<file path="config.mk">
export PLATFORM = ihp-sg13g2
export DESIGN_NAME = elc3_mem_io_ctrl
export DESIGN_NICKNAME = d
export VERILOG_FILES = /design/src/rtl/elc3_pkg.sv /design/src/rtl/elc3_io_regs.sv /design/src/rtl/elc3_mem_io_ctrl.sv
export SDC_FILE = /design/constraint.sdc
export NUM_CORES = 1
export LEC_CHECK = 0
export ABC_AREA = 1
export BUFFER_PORTS_ARGS = -buffer_cell sg13g2_buf_2
export CORE_MARGIN = 20
export CORE_UTILIZATION = 33
export CTS_CLUSTER_DIAMETER = 120
export DETAILED_ROUTE_END_ITERATION = 6
export PLACE_DENSITY = 0.56
export SYNTH_ARGS = -nofsm -noshare
export SYNTH_HDL_FRONTEND = slang
export SYNTH_SLANG_ARGS = --single-unit
</file>
<file path="constraint.sdc">
create_clock -name Clk -period 1.25 [get_ports Clk]
set_input_delay 0.0625 -clock Clk [delete_from_list [all_inputs] [get_ports Clk]]
set_output_delay 0.0625 -clock Clk [all_outputs]
set_load 0.005 [all_outputs]
</file>
<file path="src/rtl/elc3_pkg.sv">
// Shared types and constants for the eLC-3 memory/IO controller.
package elc3_pkg;

  typedef enum logic [1:0] {
    StIdle,
    StMem,
    StIo,
    StDone
  } mio_state_t;

  localparam logic [15:0] DefaultIoBase = 16'hFE00;

  // R_W encodings as driven by the control unit
  localparam logic RwRead  = 1'b0;
  localparam logic RwWrite = 1'b1;

endpackage

</file>
<file path="src/rtl/elc3_io_regs.sv">
// Memory-mapped IO channel bank: output registers, input read mux and access strobes.
module elc3_io_regs #(
  parameter int unsigned ADDR_W = 16,
  parameter int unsigned DATA_W = 16,
  parameter int unsigned N_IO   = 4
) (
  input  logic                     clk_i,
  input  logic                     rst_ni,
  input  logic                     wr_en_i,
  input  logic                     rd_en_i,
  input  logic [ADDR_W-1:0]        sel_i,
  input  logic [DATA_W-1:0]        wdata_i,
  input  logic [N_IO*DATA_W-1:0]   io_in_i,
  output logic [DATA_W-1:0]        rdata_o,
  output logic [N_IO*DATA_W-1:0]   io_out_o,
  output logic [N_IO-1:0]          io_wr_stb_o,
  output logic [N_IO-1:0]          io_rd_stb_o
);

  logic [N_IO-1:0] onehot;

  // Full-width compare: offsets at or beyond N_IO select nothing and read back as zero.
  always_comb begin
    onehot  = '0;
    rdata_o = '0;
    for (int unsigned i = 0; i < N_IO; i++) begin
      if (sel_i == ADDR_W'(i)) begin
        onehot[i] = 1'b1;
        rdata_o   = io_in_i[i*DATA_W +: DATA_W];
      end
    end
  end

  always_ff @(posedge clk_i or negedge rst_ni) begin
    if (!rst_ni) begin
      io_out_o    <= '0;
      io_wr_stb_o <= '0;
      io_rd_stb_o <= '0;
    end else begin
      io_wr_stb_o <= onehot & {N_IO{wr_en_i}};
      io_rd_stb_o <= onehot & {N_IO{rd_en_i}};
      for (int unsigned i = 0; i < N_IO; i++) begin
        if (wr_en_i && onehot[i]) begin
          io_out_o[i*DATA_W +: DATA_W] <= wdata_i;
        end
      end
    end
  end

endmodule

</file>
<file path="src/rtl/elc3_mem_io_ctrl.sv">
// Memory/IO controller for the eLC-3: decodes each MIO_EN cycle to wait-stated RAM or an IO
// channel and ends every accepted request with a one-cycle R pulse.
module elc3_mem_io_ctrl
  import elc3_pkg::*;
#(
  parameter int unsigned       ADDR_W   = 16,
  parameter int unsigned       DATA_W   = 16,
  parameter int unsigned       N_IO     = 4,
  parameter logic [ADDR_W-1:0] IO_BASE  = ADDR_W'(DefaultIoBase),
  parameter int unsigned       MEM_WAIT = 2
) (
  input  logic                   Clk,
  input  logic                   Reset_n,
  input  logic                   MIO_EN,
  input  logic                   R_W,
  input  logic [ADDR_W-1:0]      Addr,
  input  logic [DATA_W-1:0]      WrData,
  output logic [DATA_W-1:0]      RdData,
  output logic                   R,
  output logic                   mem_ce,
  output logic                   mem_we,
  output logic [ADDR_W-1:0]      mem_addr,
  output logic [DATA_W-1:0]      mem_wdata,
  input  logic [DATA_W-1:0]      mem_rdata,
  input  logic [N_IO*DATA_W-1:0] io_in,
  output logic [N_IO*DATA_W-1:0] io_out,
  output logic [N_IO-1:0]        io_wr_stb,
  output logic [N_IO-1:0]        io_rd_stb
);

  localparam int unsigned CntW = (MEM_WAIT > 0) ? $clog2(MEM_WAIT + 1) : 1;

  mio_state_t        state_q;
  logic [CntW-1:0]   cnt_q;
  logic              rw_q;
  logic [ADDR_W-1:0] io_sel;
  logic [DATA_W-1:0] io_rdata;
  logic              io_wr_en;
  logic              io_rd_en;

  // Only reached from an address at or above IO_BASE, so the offset never wraps.
  assign io_sel   = mem_addr - IO_BASE;
  assign io_wr_en = (state_q == StIo) && (rw_q == RwWrite);
  assign io_rd_en = (state_q == StIo) && (rw_q == RwRead);

  always_ff @(posedge Clk or negedge Reset_n) begin
    if (!Reset_n) begin
      state_q   <= StIdle;
      cnt_q     <= '0;
      rw_q      <= RwRead;
      mem_addr  <= '0;
      mem_wdata <= '0;
      mem_ce    <= 1'b0;
      mem_we    <= 1'b0;
      R         <= 1'b0;
      RdData    <= '0;
    end else begin
      R <= 1'b0;
      unique case (state_q)
        StIdle: begin
          if (MIO_EN) begin
            rw_q      <= R_W;
            mem_addr  <= Addr;
            mem_wdata <= WrData;
            if (Addr < IO_BASE) begin
              state_q <= StMem;
              cnt_q   <= CntW'(MEM_WAIT);
              mem_ce  <= 1'b1;
              mem_we  <= R_W;
            end else begin
              state_q <= StIo;
            end
          end
        end
        StMem: begin
          if (cnt_q == '0) begin
            // RAM data is sampled on the last edge of the access, while mem_ce is still high
            if (rw_q == RwRead) RdData <= mem_rdata;
            mem_ce  <= 1'b0;
            mem_we  <= 1'b0;
            R       <= 1'b1;
            state_q <= StDone;
          end else begin
            cnt_q <= cnt_q - 1'b1;
          end
        end
        StIo: begin
          if (rw_q == RwRead) RdData <= io_rdata;
          R       <= 1'b1;
          state_q <= StDone;
        end
        StDone: state_q <= StIdle;
        default: state_q <= StIdle;
      endcase
    end
  end

  elc3_io_regs #(
    .ADDR_W (ADDR_W),
    .DATA_W (DATA_W),
    .N_IO   (N_IO)
  ) u_io_regs (
    .clk_i       (Clk),
    .rst_ni      (Reset_n),
    .wr_en_i     (io_wr_en),
    .rd_en_i     (io_rd_en),
    .sel_i       (io_sel),
    .wdata_i     (mem_wdata),
    .io_in_i     (io_in),
    .rdata_o     (io_rdata),
    .io_out_o    (io_out),
    .io_wr_stb_o (io_wr_stb),
    .io_rd_stb_o (io_rd_stb)
  );

endmodule

</file>
Word level (Yosys, flattened, before mapping)
Cells that the tools add are included.
{"block": "totals", "ff_bits": 128, "output_inout_bits": 123, "wordCells": 78, "in_bits": 116}
{"block": "classes", "n_addsub": 2, "reduce_logical": 16, "n_eq_ne": 12, "n_mux": 29, "n_lt_le_gt_ge": 1, "n_bitwise": 3}
{"op": "2-to-1 mux 16 bit", "count": 7}
{"op": "equality test 16 x 2 -> 1 bit (second input constant)", "count": 2}
{"op": "case mux 16 bit (2 select lines)", "count": 1}
{"op": "equality test 16 x 1 -> 1 bit (second input constant)", "count": 1}
{"op": "logical NOT 16 bit", "count": 1}
{"op": "less-than comparator 16 bit (second input constant)", "count": 1}
{"op": "subtractor 16 bit (second input constant)", "count": 1}
{"op": "2-to-1 mux 2 bit", "count": 6}
{"op": "inequality test 2 bit (second input constant)", "count": 6}
{"op": "AND reduction 4 bit", "count": 3}
{"op": "2-to-1 mux 1 bit", "count": 10}
{"op": "AND 4 bit", "count": 2}
{"op": "case mux 2 bit (4 select lines)", "count": 1}
{"op": "logical AND 1 bit", "count": 6}
{"op": "case mux 1 bit (2 select lines)", "count": 3}
{"op": "equality test 2 bit (second input constant)", "count": 2}
{"op": "logical NOT 2 bit", "count": 2}
{"op": "case mux 2 bit (2 select lines)", "count": 1}
{"op": "AND reduction 2 bit", "count": 2}
{"op": "nonzero test 2 bit", "count": 2}
{"op": "equality test 2 x 1 -> 1 bit (second input constant)", "count": 1}
{"op": "subtractor 2 x 1 -> 2 bit (second input constant)", "count": 1}
{"op": "NOT 1 bit", "count": 1}

Longest topological paths before layout
Gate-level depths: netlist of the first run.
{"block": "depth", "ltp_word": 8, "depth_mapped": 13, "mapped_depth_nobuf": 11}

Cells and area by module
A second synthesis of the first run with hierarchy kept.
{"block": "hier_totals", "cells_unflattened": 667, "hier_area_um2": 11701.1}
{"mod": "elc3_io_regs", "cells_each": 429, "area_each_um2": 7136.0, "n_inst": 1, "seq_area_each_um2": 3527.2}
{"mod": "elc3_mem_io_ctrl", "cells_each": 238, "area_each_um2": 4565.0, "n_inst": 1, "seq_area_each_um2": 2743.4}

Worst setup path before layout of the first run
No wires, ideal clock.
{"block": "synth_timing", "kind": "register to register", "start": "register mem_addr[14]", "end": "register u_io_regs.io_out_o[38]", "t_required_ns": 1.123, "stages_incl_launch_ff": 11, "synth_period_minus_slack_ns": 1.100, "slack_ns": 0.150, "arrival_time_ns": 0.973, "path_buffers": 3, "setup_ns": 0.127, "path_cell_list": "dfrbpq_1 nand2_1 nor2_2 nand2_2 nor2_1 buf_4 and2_1 buf_4 nand2_2 buf_4 o21ai_1"}
{"block": "synth_between", "elab_chain_len": 4}
{"element": "start: declaration", "line": "elc3_mem_io_ctrl.sv:22", "source": "output logic [ADDR_W-1:0] mem_addr,"}
{"element": "start signal: assignment", "line": "elc3_mem_io_ctrl.sv:63", "source": "mem_addr <= Addr;"}
{"element": "subtractor 16 bit", "line": "elc3_mem_io_ctrl.sv:42", "source": "assign io_sel = mem_addr - IO_BASE;"}
{"element": "equality test 16 x 2 -> 1 bit", "line": "elc3_io_regs.sv:27", "source": "if (sel_i == ADDR_W'(i)) begin"}
{"element": "2-to-1 mux 1 bit", "line": "elc3_io_regs.sv:27"}
{"element": "logical AND 1 bit", "line": "elc3_io_regs.sv:43", "source": "if (wr_en_i && onehot[i]) begin"}
{"element": "end signal: indexed assignment", "line": "elc3_io_regs.sv:44", "source": "io_out_o[i*DATA_W +: DATA_W] <= wdata_i;"}
{"element": "end: declaration", "line": "elc3_io_regs.sv:15", "source": "output logic [N_IO*DATA_W-1:0] io_out_o,"}
No other way between the ends.
A chain may end at the register's enable or synchronous reset.

Final worst setup path of the first run
{"block": "layout_timing", "start": "register mem_addr[4]", "end": "register u_io_regs.io_out_o[11]"}
{"block": "layout_between", "elab_chain_len": 4}
{"element": "subtractor 16 bit", "line": "elc3_mem_io_ctrl.sv:42"}
{"element": "logical NOT 16 bit", "line": "elc3_io_regs.sv:27"}
{"element": "2-to-1 mux 1 bit", "line": "elc3_io_regs.sv:27"}
{"element": "logical AND 1 bit", "line": "elc3_io_regs.sv:43"}
No other way between the ends.

==> results of run 1 <==
==> cell families after synthesis <==
group                  count (synthesis)
multiplexers                           6
AO/OA/AOI/OAI                        130
buffers and inverters                 97
AND/OR/NAND/NOR                      285
flip-flops                           128
==> stage by stage <==
| stage | hold slack, ns | TNS (ns) | utilization (%) |
|---|---|---|---|
| after CTS | 0.02342 | 0 | 51.63 |
| after global routing | 0.05075 | -0.03295 | 52.37 |
| after global placement | 0.2410 | 0 | 43.23 |
| after floorplan | 0.1595 | 0 | - |
| final | 0.04198 | 0 | 52.37 |
| after detailed placement | 0.2402 | 0 | 43.25 |
==> where the power goes <==
part | switching, mW | internal, mW
clock | 1.47 | 3.78
combinational | 1.45 | 1.24
sequential | 0.296 | 6.70
total | 3.22 | 11.7
==> worst reg2reg max path: stages, from the launching register on <==
cell and delay [ns]:
dfrbpq_1 0.20, nor2_2 0.06, nand3_1 0.11, nor2_2 0.14
and2_1 0.15, nand2_2 0.06, buf_4 0.10, buf_2 0.11
o21ai_1 0.09
==> flip-flops by register name, indices dropped and copies added (netlist names) <==
signal and flops:
cnt_q 2, state_q 2, u_io_regs.io_rd_stb_o 4, u_io_regs.io_wr_stb_o 4, rw_q 1, RdData 16, mem_we 1, R 1
mem_ce 1, u_io_regs.io_out_o 64, mem_wdata 16, mem_addr 16
==> worst max-delay path by stage <==
stage                     depth (start not counted)                     start                                  to  slack (ns)
after CTS                                         7   mem_addr[7]$_DFFE_PN0P_  u_io_regs.io_out_o[31]$_DFFE_PN0P_       0.004
after global placement                           10   mem_addr[0]$_DFFE_PN0P_               RdData[8]$_DFFE_PN0P_        0.01
final                                             8   mem_addr[4]$_DFFE_PN0P_  u_io_regs.io_out_o[11]$_DFFE_PN0P_        0.10
after global routing                             10   mem_addr[8]$_DFFE_PN0P_   u_io_regs.io_out_o[9]$_DFFE_PN0P_       -0.02
after detailed placement                         10   mem_addr[8]$_DFFE_PN0P_  u_io_regs.io_out_o[57]$_DFFE_PN0P_        0.01
after floorplan                                  10  mem_addr[14]$_DFFE_PN0P_  u_io_regs.io_out_o[38]$_DFFE_PN0P_        0.15
==> layer usage <==
layer   track usage (%)  part of all wire [%]
Metal5                0                     0
Metal2            20.70                    52
Metal4           0.8541                   4.9
Metal3            12.39                    43
==> layout by cell type (no fill, tap or decap), types with 2 or more instances in the layout <==
cell type,Yosys,routed
o21ai_1,75,75
buf_4,15,13
mux2_1,6,6
inv_2,2,2
buf_2,8,257
nand3_1,51,51
buf_1,18,67
buf_8,0,53
dfrbpq_1,128,125
a21oi_1,54,54
nor2b_1,16,15
nor2_1,25,23
and3_1,4,4
dlygate4sd3_1,0,67
nor3_1,3,2
nor2_2,6,8
dfrbpq_2,0,3
nor4_1,2,2
buf_16,0,16
and2_1,4,4
nand2_1,166,165
inv_1,54,54
nand2_2,6,7
==> area by class of cell <==
| class | instances | share of cell area (%) |
|---|---|---|
| inverter | 56 | 1.897 |
| multi-input combinational | 421 | 22.13 |
| sequential | 128 | 38.60 |
| clock buffer | 49 | 9.251 |
| timing repair buffer | 424 | 28.12 |
==> what timing repair did <==
item	CTS	global route
hold buffers	67	0
pin swaps	0	6
endpoints found under the setup margin	1	64
setup buffers	0	10
endpoints found under the hold margin	52	0
resized for setup	1	25
==> results by group, run 1 <==
Run status
  • Run status: finished with violations
  • Failing checks: fanout limit

GRT
  • Total GRT Usage: 8.230%
  • Vias in the first global route: 6,023
  • Grt ovf: 0
  • Global-route wire length before repair: 43,980 um
  • Initial antenna violation count: 0
  • Largest net degree at the start of global routing: 17

Pwr
  • Total Power: 14.94 mW
  • LEAKAGE: 1065 nW
  • Peak VDD IR: 11,460 uV
  • Pwr Density: 919.1 nW/um2

Drt
  • Drt total wl: 29,510 um
  • Drt drc: 0
  • Post-route ant nets: 0
  • Drt wl/cell: 27.37 um
  • Drt pass-1 iters: 4
  • Wl on Metal2: 15,420 um
  • Initial DRC count: 289
  • Metal3 routed WL: 12,660 um
  • Vias per inst: 5.361
  • Routed wl Metal4: 1433 um
  • Vias post-DR: 5,779

Critical path
  • Startpoint Class: flip-flop
  • Critical path buffers and inverters: 2
  • CP peak stage delay: 0.20 ns
  • Worst R2R Path Depth: 8
  • Slowest-stage cell, CP: dfrbpq_1
  • Worst EP required: 1.48 ns
  • Crit. End Element: flip-flop
  • Worst R2R Start: mem_addr[4]$_DFFE_PN0P_
  • R2r endpoint: u_io_regs.io_out_o[11]$_DFFE_PN0P_
  • Crit path cell chain: nor2_2 -> nand3_1 -> nor2_2 -> and2_1 -> nand2_2 -> buf_4 -> buf_2 -> o21ai_1
  • CP delay by family, top: simple AND/OR/NAND/NOR gates
  • Worst Path Arrival: 1.38 ns
  • CP max FO: 8
  • Crit Path Category: flip-flop to flip-flop
  • R2r setup slk: 0.10 ns
  • Most used cell, CP: nor2_2

Synth
  • Post-synthesis simple-gate area fraction: 21.58%
  • Post-synthesis xor/xnor area fraction: 0%
  • Syn Area/Cell: 16.37 um2
  • Sequential area share after synthesis: 59.29%
  • Compound-gate portion of the synthesized area: 11.20%
  • Largest area contributor in the netlist: dfrbpq_1
  • Post-synth top cells: nand2_1, dfrbpq_1, o21ai_1
  • Seq cells post-synth: 128
  • Synthesized net count: 762
  • Synthesized area: 10,580 um2
  • Post-synth top area share: 59.29%
  • Yosys warning total: 1
  • Synth area leaders: dfrbpq_1, nand2_1, o21ai_1
  • Mux contribution to synthesized area: 1.029%
  • Combinational family with the most area after synthesis: simple AND/OR/NAND/NOR gates
  • Synthesized instance count: 646
  • Top-count cell post-synth: nand2_1
  • Synth cell types: 22
  • Ys flop type: dfrbpq_1

Clock tree
  • Root Driver: buf_8
  • Clock latency at the later pin of the worst-skew pair: 0.37 ns
  • Sink Count: 128
  • CTS buffer count: 49
  • CTS tree: done
  • H-tree levels: 5
  • Worst-path clk slew: 0.02 ns
  • Clock tree buffer depth: 3

STA
  • Slew Limit Headroom: 90.44%
  • Final period utilization: 91.63%
  • Max-slew violation count: 0
  • Post-route setup slack: 0.1046 ns
  • Final Setup Violations: 0
  • Worst-margin pin slew: 0.2398 ns
  • Fmax: 0.8731 GHz
  • Max-fanout violation count: 1
  • Final hold vios: 0
  • RSZ-0062 raised after global routing: yes
  • Minimum clock period after layout: 1.145 ns
  • Clk_skew: 0.01634 ns

Place
  • Dpl hpwl: 23,080 um
  • Global placement routability congestion: 0.5661
  • Placed instance count: 952
  • Post-DP Area: 13,430 um2
  • Pre-CTS WS: 0.01155 ns
  • IO Port Bufs: 238

Hold path
  • Hold worst-path end: RdData[10]$_DFFE_PN0P_
  • Hold WC Path Type: primary input to flip-flop
  • HP Start: io_in[42]
  • Hold Path Depth: 6

Cells and area
  • Finished Cell Area: 16,260 um2
  • Proportion of layout cells with a drive suffix above 1: 33.49%
  • Area grow syn2layout: 53.73%
  • Post-route insts no fill: 1,078
  • Multi-input combinational cell area: 3598 um2
  • Nets: 1,196
  • Sequential cell area: 6276 um2
  • Fillers: 1,725
  • Antenna cells: 0

Die
  • Die height: 219.0 um
  • Num tapcells: 0
  • Initial Util: 34.06%
  • Core ar.: 31,050 um2
  • Total Die Area: 47,970 um2
  • Die Wd: 219.0 um
  • Rows: 46
  • Top-Level Pins: 239

Job
  • Maxcap violations: 0
(Power assumes the default switching activity.)
==> run 2, diff against run 1 <==
==> constraint.sdc (replaced) <==
create_clock -name Clk -period 1.2 [get_ports Clk]
set_input_delay 0.06 -clock Clk [delete_from_list [all_inputs] [get_ports Clk]]
set_output_delay 0.06 -clock Clk [all_outputs]
set_load 0.005 [all_outputs]
==> run 2 against run 1 <==
Effect of this change:
- the flow still finishes with violations (fanout limit)
- sequential cell count is the same
- non-clock buffer count grew 12
- via count grew 2.2%
- largest power group unchanged
- utilization grew 1.3 points
- critical endpoint is now u_io_regs.io_out_o[18]$_DFFE_PN0P_
- die area is the same
==> results by group, run 2 (same netlist as run 1, synthesis figures left out) <==
Die
  • Initial Util: 34.06% (unchanged)
  • Die height: 219.0 um (unchanged)
  • Num tapcells: 0 (unchanged)
  • Total Die Area: 47,970 um2 (unchanged)
  • Top-Level Pins: 239 (unchanged)
  • Die Wd: 219.0 um (unchanged)
  • Core ar.: 31,050 um2 (unchanged)
  • Rows: 46 (unchanged)

Critical path
  • CP delay by family, top: simple AND/OR/NAND/NOR gates
  • Crit. End Element: flip-flop
  • Most used cell, CP: nand2_2
  • Slowest-stage cell, CP: dfrbpq_2
  • Worst Path Arrival: 1.39 ns (about the same)
  • Startpoint Class: flip-flop
  • CP peak stage delay: 0.18 ns (-0.02 ns)
  • Worst EP required: 1.43 ns (-0.05 ns)
  • Crit Path Category: flip-flop to flip-flop
  • Critical path buffers and inverters: 3 (+1)
  • CP max FO: 6 (-2)
  • Crit path cell chain: inv_2 -> nand2_2 -> nor2_2 -> nand2_2 -> nor2_2 -> and2_2 -> nand2_2 -> buf_4 -> buf_4 -> o21ai_1

Cells and area
  • Max FFs per register: 64 (unchanged)
  • Finished Cell Area: 16,670 um2 (+2.5%)
  • Largest register by flop count: u_io_regs.io_out_o
  • Antenna cells: 0 (unchanged)
  • Proportion of layout cells with a drive suffix above 1: 35.14% (+1.6 points)
  • Area grow syn2layout: 57.61%
  • Most common cell after layout, fill and taps aside: buf_2
  • Fillers: 1,722 (-0.17%)
  • Post-route insts no fill: 1,090 (+1.1%)
  • Nets: 1,208 (+1.0%)
  • Most frequent cells in the layout: buf_2, nand2_1, dfrbpq_1

STA
  • Worst-margin pin slew: 0.2300 ns (-0.009848 ns)
  • Final hold vios: 0 (unchanged)
  • RSZ-0062 raised after global routing: yes
  • Max-slew violation count: 0 (unchanged)
  • Max-fanout violation count: 1 (unchanged)
  • Clk_skew: 0.006755 ns (-0.009590 ns)
  • Slew Limit Headroom: 90.83% (+0.39 points)
  • Final Setup Violations: 0 (unchanged)
  • Minimum clock period after layout: 1.157 ns (+0.01205 ns)
  • Fmax: 0.8640 GHz (-1.0%)
  • Min Hold Slack: 0.05396 ns (+0.01197 ns)
  • Final period utilization: 96.45% (+4.8 points)

GRT
  • Vias in the first global route: 6,127 (+1.7%)
  • Initial antenna violation count: 0 (unchanged)
  • Global-route wire length before repair: 44,910 um (+2.1%)
  • Grt ovf: 0 (unchanged)
  • Total GRT Usage: 8.347% (+0.12 points)
  • Largest net degree at the start of global routing: 17 (unchanged)

Place
  • Post-DP Area: 13,420 um2 (about the same)
  • IO Port Bufs: 238 (unchanged)
  • Global placement routability congestion: 0.5654 (-0.12%)
  • Placed instance count: 959 (+0.74%)
  • Dpl hpwl: 23,160 um (+0.35%)

Drt
  • Drt drc: 0 (unchanged)
  • Initial DRC count: 294 (+1.7%)
  • Routed wl Metal4: 983 um (-31%)
  • Drt wl/cell: 27.78 um (+1.5%)
  • Drt total wl: 30,280 um (+2.6%)
  • Drt pass-1 iters: 4 (unchanged)
  • Wl on Metal2: 16,370 um (+6.2%)
  • Metal3 routed WL: 12,920 um (+2.1%)
  • Post-route ant nets: 0 (unchanged)
  • Vias post-DR: 5,904 (+2.2%)
  • Vias per inst: 5.417 (+1.0%)

Pwr
  • Clk pwr share: 34.9% (-0.3 points)
  • Peak VDD IR: 11,810 uV (+3.1%)
  • P_int: 12.26 mW (+4.5%)
  • Total Power: 15.71 mW (+5.1%)
  • Seq pwr share: 46.3% (-0.5 points)
  • Pwr Density: 942.3 nW/um2 (+2.5%)
  • Switching pwr: 3.452 mW (+7.2%)
  • Sw Ratio: 21.97% (+0.43 points)
  • LEAKAGE: 1044 nW (-2.0%)
  • Part of the power in combinational logic: 18.8% (+0.8 points)

Clock tree
  • Worst-path clk slew: 0.02 ns (about the same)
  • Root Driver: buf_8
  • CTS buffer count: 49 (unchanged)
  • H-tree levels: 5 (unchanged)
  • Sink Count: 128 (unchanged)
  • Clock latency at the later pin of the worst-skew pair: 0.37 ns (about the same)
  • Clock tree buffer depth: 3 (unchanged)
  • CTS tree: done

Job
  • Maxcap violations: 0 (unchanged)

Run status
  • Failing checks: fanout limit
  • Run status: finished with violations

Hold path
  • Hold WC Path Type: primary input to flip-flop
run 2: cell count changes in the layout (fill, tap and decap cells not counted), moves of 2 or more:
cell / previous run / this run
nand2_1: 165 / 143
and2_1: 4 / 2
dfrbpq_1: 125 / 127
buf_8: 53 / 51
dfrbpq_2: 3 / 1
and2_2: 0 / 2
buf_16: 16 / 23
buf_1: 67 / 81
buf_4: 13 / 17
nand2_2: 7 / 29
buf_2: 257 / 247
run 2: path summary, 6_finish.rpt:
| kind | from | end | slack, ns | cells after the start |
|---|---|---|---|---|
| worst min register to register | u_io_regs.io_out_o[33]$_DFFE_PN0P_ | u_io_regs.io_out_o[33]$_DFFE_PN0P_ | 0.28 | 2 |
| worst max-delay path | mem_addr[8]$_DFFE_PN0P_ | u_io_regs.io_out_o[18]$_DFFE_PN0P_ | 0.04 | 10 |
| worst min-delay path | io_in[2] | RdData[2]$_DFFE_PN0P_ | 0.05 | 6 |
| max in group asynchronous | Reset_n | u_io_regs.io_rd_stb_o[1]$_DFF_PN0_ | 0.76 | 3 |
| min in group asynchronous | Reset_n | u_io_regs.io_out_o[3]$_DFFE_PN0P_ | 0.06 | 2 |
| worst max register to register | mem_addr[8]$_DFFE_PN0P_ | u_io_regs.io_out_o[18]$_DFFE_PN0P_ | 0.04 | 10 |
run 2: metrics by stage:
step	util, %	setup slack (ns)	TNS (ns)
after floorplan	-	0.09967	0
final	53.69	0.04257	0
after detailed placement	43.24	-0.1018	-0.6174
after CTS	51.79	-0.002708	-0.002708
after global routing	53.69	-0.09017	-3.657
after global placement	43.15	-0.01590	-0.04317
run 2: routing by layer:
layer	part of all wire (%)	GRT usage [%]	vias up
Metal5	0	0	-
Metal4	3.2	0.4867	0
Metal3	43	12.76	100
Metal2	54	21.12	2713
Metal1	-	-	3091
run 2: cell type report:
type                       instances  area (um2)  area share [%]
multi-input combinational        421        3689           22.13
clock buffer                      49        1504           9.024
sequential                       128        6272           37.63
inverter                          56       308.4           1.850
timing repair buffer             436        4895           29.37
run 2: repair_timing:
action | 4_1_cts | 5_1_grt
resized for setup | 7 | 68
setup endpoints to repair | 36 | 91
endpoints found under the hold margin | 51 | 0
hold buffers | 66 | 0
setup buffers | 4 | 13
pin swaps | 0 | 14
run 2: tightest hold or removal path, cell delays in order:
cell and delay (ns):
buf_2 0.06, nand3_1 0.03, nor2b_1 0.09, nand2_1 0.06, nand2_1 0.04, nand2_1 0.04
run 2: power groups by stage:
stage	logic (mW)	registers, mW	clock network, mW
after floorplan	1.15	7.29	0
after global placement	2.71	7.30	0
after CTS	2.86	7.27	5.54
final	2.95	7.28	5.48
after global routing	3.30	7.35	5.77
after detailed placement	2.71	7.31	0
==> run 3, diff against run 2 <==
==> constraint.sdc (replaced) <==
create_clock -name Clk -period 1.4 [get_ports Clk]
set_input_delay 0.07 -clock Clk [delete_from_list [all_inputs] [get_ports Clk]]
set_output_delay 0.07 -clock Clk [all_outputs]
set_load 0.005 [all_outputs]
==> run 3 against run 2 <==
Effect of this change:
- the flow still finishes with violations (fanout limit)
- sequential power down 14%
- critical path depth up 2
- count of clock-buffer cells in the layout unchanged
- non-clock buffer count down 45
- critical path type unchanged
- via count down 4.0%
==> results by group, run 3 (same netlist as run 1, synthesis figures left out) <==
Run status
  • Run status: finished with violations
  • Failing checks: fanout limit

Cells and area
  • Multi-input combinational cell area: 3594 um2 (-2.6%)
  • Nets: 1,163 (-3.7%)
  • Area grow syn2layout: 47.62%
  • Antenna cells: 0 (unchanged)
  • Proportion of layout cells with a drive suffix above 1: 30.91% (-4.2 points)
  • Finished Cell Area: 15,610 um2 (-6.3%)
  • Most frequent cells in the layout: buf_2, nand2_1, dfrbpq_1
  • Final core utilization: 50.29% (-3.4 points)
  • Most common cell after layout, fill and taps aside: buf_2
  • Fillers: 1,794 (+4.2%)
  • Post-route insts no fill: 1,045 (-4.1%)
  • Largest register by flop count: u_io_regs.io_out_o
  • Max FFs per register: 64 (unchanged)
  • Sequential cell area: 6271 um2 (about the same)

Clock tree
  • Root Driver: buf_8
  • Sink Count: 128 (unchanged)
  • CTS tree: done
  • Clock latency at the later pin of the worst-skew pair: 0.36 ns (about the same)
  • Worst-path clk slew: 0.02 ns (about the same)
  • Clock tree buffer depth: 3 (unchanged)
  • H-tree levels: 5 (unchanged)
  • CTS buffer count: 49 (unchanged)

Die
  • Num tapcells: 0 (unchanged)
  • Top-Level Pins: 239 (unchanged)
  • Die Wd: 219.0 um (unchanged)
  • Die height: 219.0 um (unchanged)
  • Total Die Area: 47,970 um2 (unchanged)
  • Initial Util: 34.06% (unchanged)
  • Core ar.: 31,050 um2 (unchanged)
  • Rows: 46 (unchanged)

Drt
  • Vias post-DR: 5,670 (-4.0%)
  • Wl on Metal2: 15,580 um (-4.9%)
  • Drt total wl: 29,400 um (-2.9%)
  • Metal3 routed WL: 12,670 um (-1.9%)
  • Initial DRC count: 265 (-9.9%)
  • Drt wl/cell: 28.13 um (+1.3%)
  • Routed wl Metal4: 1139 um (+16%)
  • Post-route ant nets: 0 (unchanged)
  • Drt pass-1 iters: 4 (unchanged)
  • Drt drc: 0 (unchanged)
  • Vias per inst: 5.426 (+0.17%)

GRT
  • Total GRT Usage: 8.190% (-0.16 points)
  • Global-route wire length before repair: 43,740 um (-2.6%)
  • Grt ovf: 0 (unchanged)
  • Initial antenna violation count: 0 (unchanged)
  • Vias in the first global route: 5,920 (-3.4%)
  • Largest net degree at the start of global routing: 17 (unchanged)

Critical path
  • CP max FO: 8 (+2)
  • R2r setup slk: 0.15 ns (+0.11 ns)
  • Crit. End Element: flip-flop
  • Worst Path Arrival: 1.49 ns (+0.10 ns)
  • CP peak stage delay: 0.20 ns (+0.02 ns)
  • Crit Path Category: flip-flop to flip-flop
  • Slowest-stage cell, CP: dfrbpq_1
  • Crit path cell chain: nand2_1 -> nor2_2 -> nand2_2 -> nor2_2 -> buf_2 -> buf_2 -> nand3_1 -> nand2_1 -> nor2b_1 -> nand2_1 -> nand2_1 -> nand2_1
  • Most used cell, CP: nand2_1
  • Startpoint Class: flip-flop
  • Worst EP required: 1.64 ns (+0.21 ns)

Hold path
  • Hold WC Path Type: primary input to flip-flop

STA
  • Slew Limit Headroom: 90.56% (-0.27 points)
  • Minimum clock period after layout: 1.247 ns (+0.08923 ns)
  • Max-slew violation count: 0 (unchanged)
  • Final period utilization: 89.05% (-7.4 points)
  • Worst-margin pin slew: 0.2367 ns (+0.006760 ns)
  • Final hold vios: 0 (unchanged)
  • Max-fanout violation count: 1 (unchanged)
  • RSZ-0062 raised after global routing: no
  • Clk_skew: 0.006501 ns (-0.0002539 ns)
  • Final Setup Violations: 0 (unchanged)
  • Fmax: 0.8021 GHz (-7.2%)

Place
  • Dpl hpwl: 22,880 um (-1.2%)
  • IO Port Bufs: 238 (unchanged)
  • Post-DP Area: 13,000 um2 (-3.2%)
  • Global placement routability congestion: 0.5692 (+0.67%)
  • Placed instance count: 929 (-3.1%)

Pwr
  • Peak VDD IR: 10,550 uV (-11%)
  • Total Power: 13.17 mW (-16%)
  • Pwr Density: 843.7 nW/um2 (-10%)
  • LEAKAGE: 1085 nW (+3.9%)

Job
  • Maxcap violations: 0 (unchanged)
[run 3: area by class of cell]
| class | instances | share of cell area (%) |
|---|---|---|
| multi-input combinational | 421 | 23.02 |
| clock buffer | 49 | 9.634 |
| timing repair buffer | 391 | 25.21 |
| sequential | 128 | 40.16 |
| inverter | 56 | 1.976 |
[run 3: per-layer routing]
metal / up-vias / GRT usage (%) / share of wire, %
Metal4: 2 / 0.3306 / 3.9
Metal1: 2996 / - / -
Metal5: - / 0 / 0.010
Metal2: 2561 / 20.75 / 53
Metal3: 111 / 12.62 / 43
[run 3: per-stage QoR]
step	setup WS (ns)	TNS, ns	hold WS [ns]
detailed placement	-0.01941	-0.09050	0.2474
floorplan	0.2997	0	0.1670
global route	0.01515	0	0.02975
CTS	0.06750	0	0.01826
finish	0.1533	0	0.02198
global placement	-0.01038	-0.03444	0.2479
[run 3: critical path, delay by kind of cell (launching register included)]
| kind | cells | cell delay (ns) |
|---|---|---|
| buffers and inverters | 2 | 0.28 |
| AND/OR/NAND/NOR | 10 | 0.65 |
| flip-flops | 1 | 0.20 |
[run 3: power breakdown]
group          switching, mW  internal (mW)
clock network           1.31           3.38
logic                   1.25          0.970
registers              0.291           5.97
total                   2.85           10.3
[run 3: worst paths after layout]
| kind | startpoint | to | depth (start not counted) |
|---|---|---|---|
| setup / recovery | mem_addr[11]$_DFFE_PN0P_ | RdData[6]$_DFFE_PN0P_ | 12 |
| max in group asynchronous | Reset_n | u_io_regs.io_out_o[43]$_DFFE_PN0P_ | 3 |
| hold reg to reg | u_io_regs.io_out_o[18]$_DFFE_PN0P_ | u_io_regs.io_out_o[18]$_DFFE_PN0P_ | 2 |
| hold / removal | io_in[29] | RdData[13]$_DFFE_PN0P_ | 5 |
| setup reg to reg | mem_addr[11]$_DFFE_PN0P_ | RdData[6]$_DFFE_PN0P_ | 12 |
| min in group asynchronous | Reset_n | RdData[1]$_DFFE_PN0P_ | 2 |
[run 3: timing repair]
action,4_1_cts,5_1_grt
hold endpoints to repair,51,0
resized for setup,1,4
gates cloned,0,0
hold buffers,65,0
setup buffers,0,2
endpoints found under the setup margin,6,27
pin swaps,0,1
